File: src/rtl/uart_rx_core.sv
// rtl/uart_rx_core.sv - UART receiver with runtime baud divider; define UART_RX_PARITY_EN for an even-parity bit and parity_error.
`timescale 1ns/1ps
module uart_rx_core #(
    parameter int unsigned CLK_FREQ   = 100_000_000,
    parameter int unsigned DATA_WIDTH = 8
) (
    input  logic                  S_AXI_ACLK,
    input  logic                  S_AXI_ARESETN,
    input  logic                  UART_RX,
    input  logic [31:0]           baud_rate,
    output logic [DATA_WIDTH-1:0] rx_data,
    output logic                  rx_done,
    output logic                  frame_error,
    output logic                  rx_busy
`ifdef UART_RX_PARITY_EN
    ,
    output logic                  parity_error
`endif
);

    localparam logic [31:0] CLK_FREQ_W   = 32'(CLK_FREQ);
    localparam logic [31:0] RESET_PERIOD = 32'(CLK_FREQ / 9600);
    localparam int          BW           = $clog2(DATA_WIDTH + 1);
    localparam logic [BW-1:0] LAST_BIT   = BW'(DATA_WIDTH - 1);

`ifdef UART_RX_PARITY_EN
    typedef enum logic [2:0] {IDLE, START, DATA, PARITY, STOP} state_t;
`else
    typedef enum logic [2:0] {IDLE, START, DATA, STOP} state_t;
`endif

    state_t state_q, state_d;

    // Reset asserts at once but releases only after two clock edges.
    logic [1:0] rst_sync;
    logic       rst_n;
    always_ff @(posedge S_AXI_ACLK or negedge S_AXI_ARESETN) begin
        if (!S_AXI_ARESETN) rst_sync <= 2'b00;
        else                rst_sync <= {rst_sync[0], 1'b1};
    end
    assign rst_n = rst_sync[1];

    logic [1:0] rx_sync;
    logic       rx_s;
    always_ff @(posedge S_AXI_ACLK or negedge rst_n) begin
        if (!rst_n) rx_sync <= 2'b11;
        else        rx_sync <= {rx_sync[0], UART_RX};
    end
    assign rx_s = rx_sync[1];

    logic [31:0] last_baud, pend_baud, divisor, bit_period, div_rem, div_quo, rem_diff;
    logic [32:0] rem_sh;
    logic [5:0]  div_cnt;
    logic        pend_valid, div_busy, div_start, new_baud, take;

    assign new_baud  = (baud_rate != 32'd0) && (baud_rate != last_baud);
    assign div_start = pend_valid && !div_busy && (state_q == IDLE);
    assign rem_sh    = {div_rem, div_quo[31]};
    assign take      = rem_sh >= {1'b0, divisor};
    assign rem_diff  = rem_sh[31:0] - divisor;

    always_ff @(posedge S_AXI_ACLK or negedge rst_n) begin
        if (!rst_n) begin
            last_baud  <= 32'd9600;
            pend_baud  <= 32'd9600;
            pend_valid <= 1'b0;
            div_busy   <= 1'b0;
            div_cnt    <= '0;
            divisor    <= 32'd1;
            div_rem    <= '0;
            div_quo    <= '0;
            bit_period <= RESET_PERIOD;
        end else begin
            // A value arriving while dividing leaves pend_valid set, so it reruns afterwards.
            if (new_baud) begin
                pend_baud  <= baud_rate;
                last_baud  <= baud_rate;
                pend_valid <= 1'b1;
            end else if (div_start) begin
                pend_valid <= 1'b0;
            end
            if (div_start) begin
                div_busy <= 1'b1;
                div_cnt  <= '0;
                divisor  <= pend_baud;
                div_rem  <= '0;
                div_quo  <= CLK_FREQ_W;
            end else if (div_busy) begin
                if (div_cnt == 6'd32) begin
                    div_busy   <= 1'b0;
                    bit_period <= (div_quo < 32'd2) ? 32'd2 : div_quo;
                end else begin
                    div_rem <= take ? rem_diff : rem_sh[31:0];
                    div_quo <= {div_quo[30:0], take};
                    div_cnt <= div_cnt + 6'd1;
                end
            end
        end
    end

    logic [31:0]           cnt;
    logic [BW-1:0]         bit_idx;
    logic [DATA_WIDTH-1:0] shift;
    logic                  armed, half_hit, full_hit;
    logic                  cnt_clr, sample_bit, finish;
`ifdef UART_RX_PARITY_EN
    logic                  par_bit, par_sample;
`endif

    assign half_hit = cnt == ((bit_period >> 1) - 32'd1);
    assign full_hit = cnt == (bit_period - 32'd1);

    always_comb begin
        state_d    = state_q;
        cnt_clr    = 1'b0;
        sample_bit = 1'b0;
        finish     = 1'b0;
`ifdef UART_RX_PARITY_EN
        par_sample = 1'b0;
`endif
        case (state_q)
            IDLE: if (armed && !rx_s && !div_busy && !pend_valid) begin
                state_d = START;
                cnt_clr = 1'b1;
            end
            START: if (half_hit) begin
                cnt_clr = 1'b1;
                state_d = rx_s ? IDLE : DATA;
            end
            DATA: if (full_hit) begin
                cnt_clr    = 1'b1;
                sample_bit = 1'b1;
`ifdef UART_RX_PARITY_EN
                if (bit_idx == LAST_BIT) state_d = PARITY;
`else
                if (bit_idx == LAST_BIT) state_d = STOP;
`endif
            end
`ifdef UART_RX_PARITY_EN
            PARITY: if (full_hit) begin
                cnt_clr    = 1'b1;
                par_sample = 1'b1;
                state_d    = STOP;
            end
`endif
            STOP: if (full_hit) begin
                cnt_clr = 1'b1;
                finish  = 1'b1;
                state_d = IDLE;
            end
            default: state_d = IDLE;
        endcase
    end

    always_ff @(posedge S_AXI_ACLK or negedge rst_n) begin
        if (!rst_n) begin
            state_q     <= IDLE;
            cnt         <= '0;
            bit_idx     <= '0;
            shift       <= '0;
            armed       <= 1'b0;
            rx_data     <= '0;
            rx_done     <= 1'b0;
            frame_error <= 1'b0;
`ifdef UART_RX_PARITY_EN
            par_bit      <= 1'b0;
            parity_error <= 1'b0;
`endif
        end else begin
            state_q <= state_d;
            cnt     <= (cnt_clr || state_q == IDLE) ? 32'd0 : cnt + 32'd1;
            // A low stop bit leaves the receiver disarmed until the line idles high.
            if (finish)                        armed <= rx_s;
            else if (state_q == IDLE && rx_s)  armed <= 1'b1;
            if (state_q == START)              bit_idx <= '0;
            else if (sample_bit)               bit_idx <= bit_idx + 1'b1;
            if (sample_bit)                    shift <= {rx_s, shift[DATA_WIDTH-1:1]};
            rx_done <= finish;
            if (finish) begin
                rx_data     <= shift;
                frame_error <= ~rx_s;
`ifdef UART_RX_PARITY_EN
                parity_error <= (^shift) ^ par_bit;
`endif
            end
`ifdef UART_RX_PARITY_EN
            if (par_sample) par_bit <= rx_s;
`endif
        end
    end

    assign rx_busy = (state_q != IDLE) || div_busy;

endmodule

File: config.mk
export PLATFORM = ihp-sg13g2
export DESIGN_NAME = uart_rx_core
export DESIGN_NICKNAME = d
export VERILOG_FILES = /design/src/rtl/uart_rx_core.sv
export SDC_FILE = /design/constraint.sdc
export NUM_CORES = 1
export LEC_CHECK = 0
export BUFFER_PORTS_ARGS = -buffer_cell sg13g2_buf_4
export CAP_MARGIN = 0
export CORE_MARGIN = 35
export CORE_UTILIZATION = 55
export DETAILED_ROUTE_END_ITERATION = 7
export PLACE_DENSITY = 0.74
export REMOVE_ABC_BUFFERS = 1
export SETUP_SLACK_MARGIN = 0.3
export SLEW_MARGIN = 10
export SYNTH_ARGS = -nofsm -noshare
export SYNTH_HDL_FRONTEND = slang
export SYNTH_SLANG_ARGS = --single-unit
File: constraint.sdc
create_clock -name S_AXI_ACLK -period 8.3 [get_ports S_AXI_ACLK]
set_input_delay 1.66 -clock S_AXI_ACLK [delete_from_list [all_inputs] [get_ports S_AXI_ACLK]]
set_output_delay 1.66 -clock S_AXI_ACLK [all_outputs]
set_load 0.05 [all_outputs]
==> metrics.yaml, run 1 <==
floorplan:
  taps: 0
  die_w_um: 280.3
  start_util_pct: 56.78
  dieArea_um2: 78540
  die_h_um: 280.3
  rows: 54
  core_um2: 42820
  io_pins: 46
timing:
  setup_violations: 0
  min_period_ns: 3.311
  tightest_slew_ns: 0.4365
  fin_tns_setup_ns: 0
  max_slew_margin_pct: 82.59
  slew_violations: 0
  fin_worst_skew_ns: 0.007032
  finalCritPeriodShare_pct: 39.89
  finalHoldViolations: 0
  fmax_mhz: 302.0
  rsz0062_at_grt: "no"
  drv_fanout: 0
  timing.final.ws_setup_ns: 4.989
  holdWs_ns: 0.1924
cts:
  postCtsSetupBuffers: 0
  cts_tree: "built"
  hold_buffers: 0
  ctsResizeCount: 0
  clk_path_buf_depth: 3
  clk_latency_ns: 0.29
  cts.sinks: 229
  cts-buffers-inserted: 38
  clk_pin_slew_ns: 0.02
  htreeDepth: 3
  clockRootBuffer: "buf_8"
setup_path:
  crit_type: "reg2reg"
  cp.required_ns: 8.47
  worst_path_max_delay_cell: "nor4_2"
  critical-path-max-stage-delay_ns: 0.37
  critPathMaxFanout: 8
  start_kind: "flip-flop"
  endpoint_kind: "flip-flop"
  cp_common_cell: "buf_1"
  worst-path-buf-inv: 4
  critPathTopFamily: "simple AND/OR/NAND/NOR gates"
  arrival_ns: 3.48
  path_cells: "nand3b_1, nor4_2, nand4_1, nor4_1, mux2_1, mux2_1, inv_1, nand4_1, nor4_2, a21oi_1, o21ai_1, buf_1, buf_1, buf_1, nor2_1"
logic_synthesis:
  yosysWarningCount: 1
  ys_ff_latch: 229
  ys_types: 35
  ys.flop_type: "dfrbpq_1"
  netlist.area_leader.share_pct: 46.14
  synthTopCellsByCount: "dfrbpq_1 (229), o21ai_1 (150), nor2_1 (129)"
  synth_top_cell_by_area: "dfrbpq_1"
  synth.most_common_cell: "dfrbpq_1"
  synth_cells: 1502
  synth_area_leaders: "dfrbpq_1 (46%), xnor2_1 (7.5%), mux2_1 (6.8%)"
  avgSynthCellArea_um2: 16.19
  ys_seq_area_share_pct: 46.14
  syn_area_um2: 24310
place:
  place_ws_ns: 4.860
  gp_congestion: 0.5070
  dp_hpwl_um: 31330
  io_buffer_count: 45
detailed_routing:
  wire_per_inst_um: 25.26
  drtIter0Drc: 460
  avgViaCountPerCell: 6.411
  drt.antenna.violating_nets: 0
  drt-metal2-wl_um: 21810
  drc: 0
  route.metal3.wl_um: 16690
  wirelength_um: 39690
  drtPass1Iterations: 5
  wl_metal4_um: 1180
  vias: 10071
power_and_ir_drop:
  p_per_area_nw_per_um2: 96.51
  peakVddDrop_mv: 4.254
  leakagePower_nw: 1195
global_route:
  antenna_found_initial: 0
  grt_use_total_pct: 6.645
  grt_pass1_vias: 10112
  grt_overflow: 0
  grt_max_degree: 9
  grt_pass1_wl_um: 64020
job:
  drv_cap: 0
cells_and_area:
  drive_above_1_share_pct: 6.111
  nets: 1604
  synthToLayoutAreaGrowth_pct: 8.433
  diodes: 0
  fill_cells: 2125
status:
  status: "completed"
min_path:
  min_path_type: "reg2reg"
## layout make-up
class / count / area, µm² / share of cell area [%]
Clock buffer: 42 / 1687 / 6.401
Sequential cell: 229 / 11220 / 42.55
Inverter: 79 / 430.0 / 1.631
Timing Repair Buffer: 153 / 1437 / 5.451
Tie cell: 1 / 7.258 / 0.02753
Multi-Input combinational cell: 1067 / 11580 / 43.94
## report_power, final
group	total [mW]	switching, mW	internal [mW]
logic	0.0817	0.0416	0.0400
clock network	0.966	0.318	0.647
registers	1.50	0.0173	1.48
## flip-flops by register name, summed over array words and instances (netlist names), 6 cells and up
register and cells:
bit_period 32, cnt 32, div_quo 32, div_rem 32, divisor 32, pend_baud 32
rx_data 8, shift 8, div_cnt 6
## per-layer routing
metal | vias up | track usage [%] | share of wire [%]
Metal1 | 5364 | - | -
Metal3 | 197 | 10.17 | 42
Metal2 | 4507 | 17.03 | 55
Metal5 | - | 0 | 0.015
Metal4 | 3 | 0.08216 | 3.0
## logic make-up (layout without fill, tap and decap cells)
family / after synthesis / in the layout / synth area share [%]
buffers and inverters: 205 / 274 / 6.187
AND/OR/NAND/NOR: 556 / 556 / 20.25
AO/OA/AOI/OAI: 225 / 225 / 8.857
multiplexers: 92 / 92 / 6.948
XOR/XNOR: 194 / 194 / 11.58
other: 1 / 1 / 0.02985
flip-flops: 229 / 229 / 46.14
## placed cells by master, fill, tap and decap left out, types with 45 or more instances in the layout
master,count
dfrbpq_1,229
o21ai_1,150
nor2_1,129
xnor2_1,125
nand2_1,122
buf_1,108
mux2_1,91
inv_1,79
xor2_1,69
nand3_1,65
buf_4,45
## worst register-to-register path, stage by stage (launching register included)
cell      delay (ns)
dfrbpq_1        0.26
nand3b_1        0.22
nor4_2          0.37
nand4_1         0.36
nor4_1          0.29
mux2_1          0.22
mux2_1          0.12
inv_1           0.05
nand4_1         0.13
nor4_2          0.24
a21oi_1         0.12
o21ai_1         0.13
buf_1           0.24
buf_1           0.18
buf_1           0.19
nor2_1          0.07
## worst paths after layout
check | from | end | slack (ns) | cells past startpoint
max in group asynchronous | rst_sync[1] | divisor[27] | 6.38 | 7
max | bit_period[4] | cnt[17] | 4.99 | 15
min reg2reg | rst_sync[0] | rst_sync[1] | 0.19 | 0
min in group asynchronous | rst_sync[1] | rx_sync[0] | 0.39 | 0
min | rst_sync[0] | rst_sync[1] | 0.19 | 0
max reg2reg | bit_period[4] | cnt[17] | 4.99 | 15
## metrics by stage
step | std cells | power, mW | util [%] | area, µm²
after floorplan | 1376 | 1.573 | - | 23240
after global placement | 1529 | 1.587 | 57.63 | 24680
after detailed placement | 1529 | 1.589 | 57.63 | 24680
after CTS | 1571 | 2.554 | 61.57 | 26360
after global routing | 1571 | 2.606 | 61.57 | 26360
final | 1571 | 2.544 | 61.57 | 26360
Power figures use the tool's default switching activity.
==> run 2: changes to the inputs <==
Settings changed: ABC_AREA from default to 1, PLACE_DENSITY 0.74 to 0.77.
Clock period 8.3 ns to 3 ns, I/O delays scaled along.
==> metrics.yaml, run 2 <==
status:
  status: "finished, violations left"  # was completed
  violations: "setup timing"
detailed_routing:
  drt.antenna.violating_nets: 0  # unchanged
  drtPass1Iterations: 5  # unchanged
  vias: 12138  # was 10071
  wire_per_inst_um: 22.86  # was 25.26 µm
  drc: 0  # unchanged
  drtIter0Drc: 691  # was 460
  wirelength_um: 46770  # was 39690 µm
  avgViaCountPerCell: 5.933  # was 6.411
timing:
  fin_tns_setup_ns: -15.66  # was 0 ns
  timing.final.ws_setup_ns: -0.4238  # was 4.989 ns
  max_slew_margin_pct: 84.92  # was 82.59%
  fmax_mhz: 292.1  # was 302.0 MHz
  rsz0062_at_grt: "yes"  # was no
  finalHoldViolations: 0  # unchanged
  setup_violations: 74  # was 0
  slew_violations: 0  # unchanged
  holdWs_ns: 0.1909  # was 0.1924 ns
  min_period_ns: 3.424  # was 3.311 ns
  drv_fanout: 0  # unchanged
  fin_worst_skew_ns: 0.007044  # was 0.007032 ns
  tightest_slew_ns: 0.3780  # was 0.4365 ns
  finalCritPeriodShare_pct: 114.1  # was 39.89%
logic_synthesis:
  syn_area_um2: 23660  # was 24310 µm²
  ys_ff_latch: 229  # unchanged
  ys.flop_type: "dfrbpq_1"  # unchanged
  synth_area_leaders: "dfrbpq_1 (47%), nand2_1 (12%), o21ai_1 (5.9%)"  # was dfrbpq_1 (46%), xnor2_1 (7.5%), mux2_1 (6.8%)
  synth_top_cell_by_area: "dfrbpq_1"  # unchanged
  synth.most_common_cell: "nand2_1"  # was dfrbpq_1
  synth_cells: 1641  # was 1502
  ys_seq_area_share_pct: 47.42  # was 46.14%
  synthTopCellsByCount: "nand2_1 (379), dfrbpq_1 (229), inv_1 (197)"  # was dfrbpq_1 (229), o21ai_1 (150), nor2_1 (129)
  avgSynthCellArea_um2: 14.42  # was 16.19 µm²
  netlist.area_leader.share_pct: 47.42  # was 46.14%
  ys_types: 31  # was 35
  yosysWarningCount: 1  # unchanged
floorplan:
  die_w_um: 277.4  # was 280.3 µm
  io_pins: 46  # unchanged
  rows: 54  # unchanged
  die_h_um: 277.4  # was 280.3 µm
  start_util_pct: 55.90  # was 56.78%
  taps: 0  # unchanged
  core_um2: 42330  # was 42820 µm²
  dieArea_um2: 76950  # was 78540 µm²
cells_and_area:
  synthToLayoutAreaGrowth_pct: 25.52  # was 8.433%
  final_cell_mix: "buf_1 (312), nand2_1 (311), dfrbpq_1 (224)"  # was dfrbpq_1 (229), o21ai_1 (150), nor2_1 (129)
  drive_above_1_share_pct: 18.28  # was 6.111%
  nets: 2079  # was 1604
  mostFrequentLayoutCell: "buf_1"  # was dfrbpq_1
  diodes: 0  # unchanged
  fin_cells: 2046  # was 1571
global_route:
  grt_pass1_vias: 11569  # was 10112
  grt_overflow: 0  # unchanged
  antenna_found_initial: 0  # unchanged
  grt_pass1_wl_um: 72020  # was 64020 µm
  grt_max_degree: 9  # unchanged
  grt_use_total_pct: 7.562  # was 6.645%
setup_path:
  worst_path_max_delay_cell: "dfrbpq_2"  # was nor4_2
  worstReg2RegStart: "div_rem[0]"  # was bit_period[4]
  start_kind: "flip-flop"  # unchanged
  cp.required_ns: 3.16  # was 8.47 ns
  reg2reg_to: "div_rem[5]"  # was cnt[17]
  crit_type: "reg2reg"  # unchanged
  critPathMaxFanout: 4  # was 8
  r2r.worst_path.cells: 42  # was 15
  cp_common_cell: "buf_1"  # unchanged
  arrival_ns: 3.58  # was 3.48 ns
  reg2reg_slack_ns: -0.42  # was 4.99 ns
  endpoint_kind: "flip-flop"  # unchanged
  critical-path-max-stage-delay_ns: 0.20  # was 0.37 ns
power_and_ir_drop:
  totalPowerFinal_mw: 10.72  # was 2.544 mW
  p_per_area_nw_per_um2: 360.8  # was 96.51 nW/µm²
  leakagePower_nw: 1027  # was 1195 nW
  peakVddDrop_mv: 9.416  # was 4.254 mV
cts:
  clk_path_buf_depth: 3  # unchanged
  cts_tree: "built"  # unchanged
  clk_latency_ns: 0.30  # was 0.29 ns
  htreeDepth: 3  # unchanged
  hold_buffers: 0  # unchanged
  clockRootBuffer: "buf_8"  # unchanged
  cts-buffers-inserted: 38  # unchanged
  cts.sinks: 229  # unchanged
  clk_pin_slew_ns: 0.03  # was 0.02 ns
min_path:
  hold_end: "rx_sync[1]"  # was rst_sync[1]
  min_path_type: "reg2reg"  # unchanged
  min_from: "rx_sync[0]"  # was rst_sync[0]
  holdPathStages: 0  # unchanged
place:
  placedCellCount: 1786  # was 1529
  place_ws_ns: -0.1439  # was 4.860 ns
  dp_hpwl_um: 30620  # was 31330 µm
  io_buffer_count: 45  # unchanged
  gp_congestion: 0.5045  # was 0.5070
job:
  drv_cap: 0  # unchanged
[run 2: final cells by class]
class	instances	area [µm²]
inverter	200	1116
tie	1	7.258
fill	1871	12630
multi-input combinational	1151	11290
sequential	229	11230
clock buffer	42	1687
timing repair buffer	423	4373
[run 2: metal layers]
| layer | track usage [%] | vias up | wire length [µm] |
|---|---|---|---|
| Metal1 | - | 6250 | - |
| Metal4 | 0.5970 | 12 | 3481 |
| Metal2 | 19.95 | 5392 | 25350 |
| Metal5 | 0 | - | 46 |
| Metal3 | 10.71 | 484 | 17890 |
[run 2: stage by stage]
step	instance area (µm²)	util, %
4_1_cts	28770	67.96
2_1_floorplan	23120	-
3_3_place_gp	25150	59.43
6_report	29700	70.16
5_1_grt	29700	70.16
3_5_place_dp	25150	59.43
[run 2: kinds of logic (layout without fill, tap and decap cells)]
group,count (synthesis),in the layout,share of synthesized area [%]
other,1,1,0.03068
xor gates and xnor gates,123,123,7.546
and+or+nand+nor,748,748,26.72
DFF,229,229,47.42
buffers and inverters,260,665,6.933
AOI/OAI and AO/OA,269,269,10.51
muxes,11,11,0.8436
[run 2: how the worst max path moves through the flow]
| stage | from | end | slack (ns) | depth (start not counted) |
|---|---|---|---|---|
| final | div_rem[0] | div_rem[5] | -0.42 | 42 |
| after global routing | divisor[1] | div_rem[5] | -0.69 | 43 |
| after CTS | bit_period[2] | shift[2] | -0.08 | 37 |
| after detailed placement | bit_period[2] | shift[6] | -0.14 | 36 |
| after global placement | bit_period[2] | cnt[12] | 0.02 | 38 |
| after floorplan | rst_sync[1] | armed | -1.19 | 0 |
[run 2: worst max-delay path, delay by kind of cell, from the launching register on]
| kind | cells | cell delay [ns] |
|---|---|---|
| buffers and inverters | 30 | 2.21 |
| AOI/OAI and AO/OA | 3 | 0.31 |
| and+or+nand+nor | 8 | 0.50 |
| DFF | 1 | 0.20 |
| xor gates and xnor gates | 1 | 0.08 |
[run 2: power breakdown]
| part | switching (mW) | internal, mW | total, mW |
|---|---|---|---|
| clock | 0.914 | 1.79 | 2.70 |
| combinational | 1.50 | 1.46 | 2.96 |
| sequential | 0.318 | 4.73 | 5.05 |
| total | 2.73 | 7.98 | 10.7 |
[run 2: repair_timing]
item,in CTS,in global routing
setup buffers,150,68
pin swaps,34,42
endpoints found under the setup margin,90,90
resized for setup,113,90
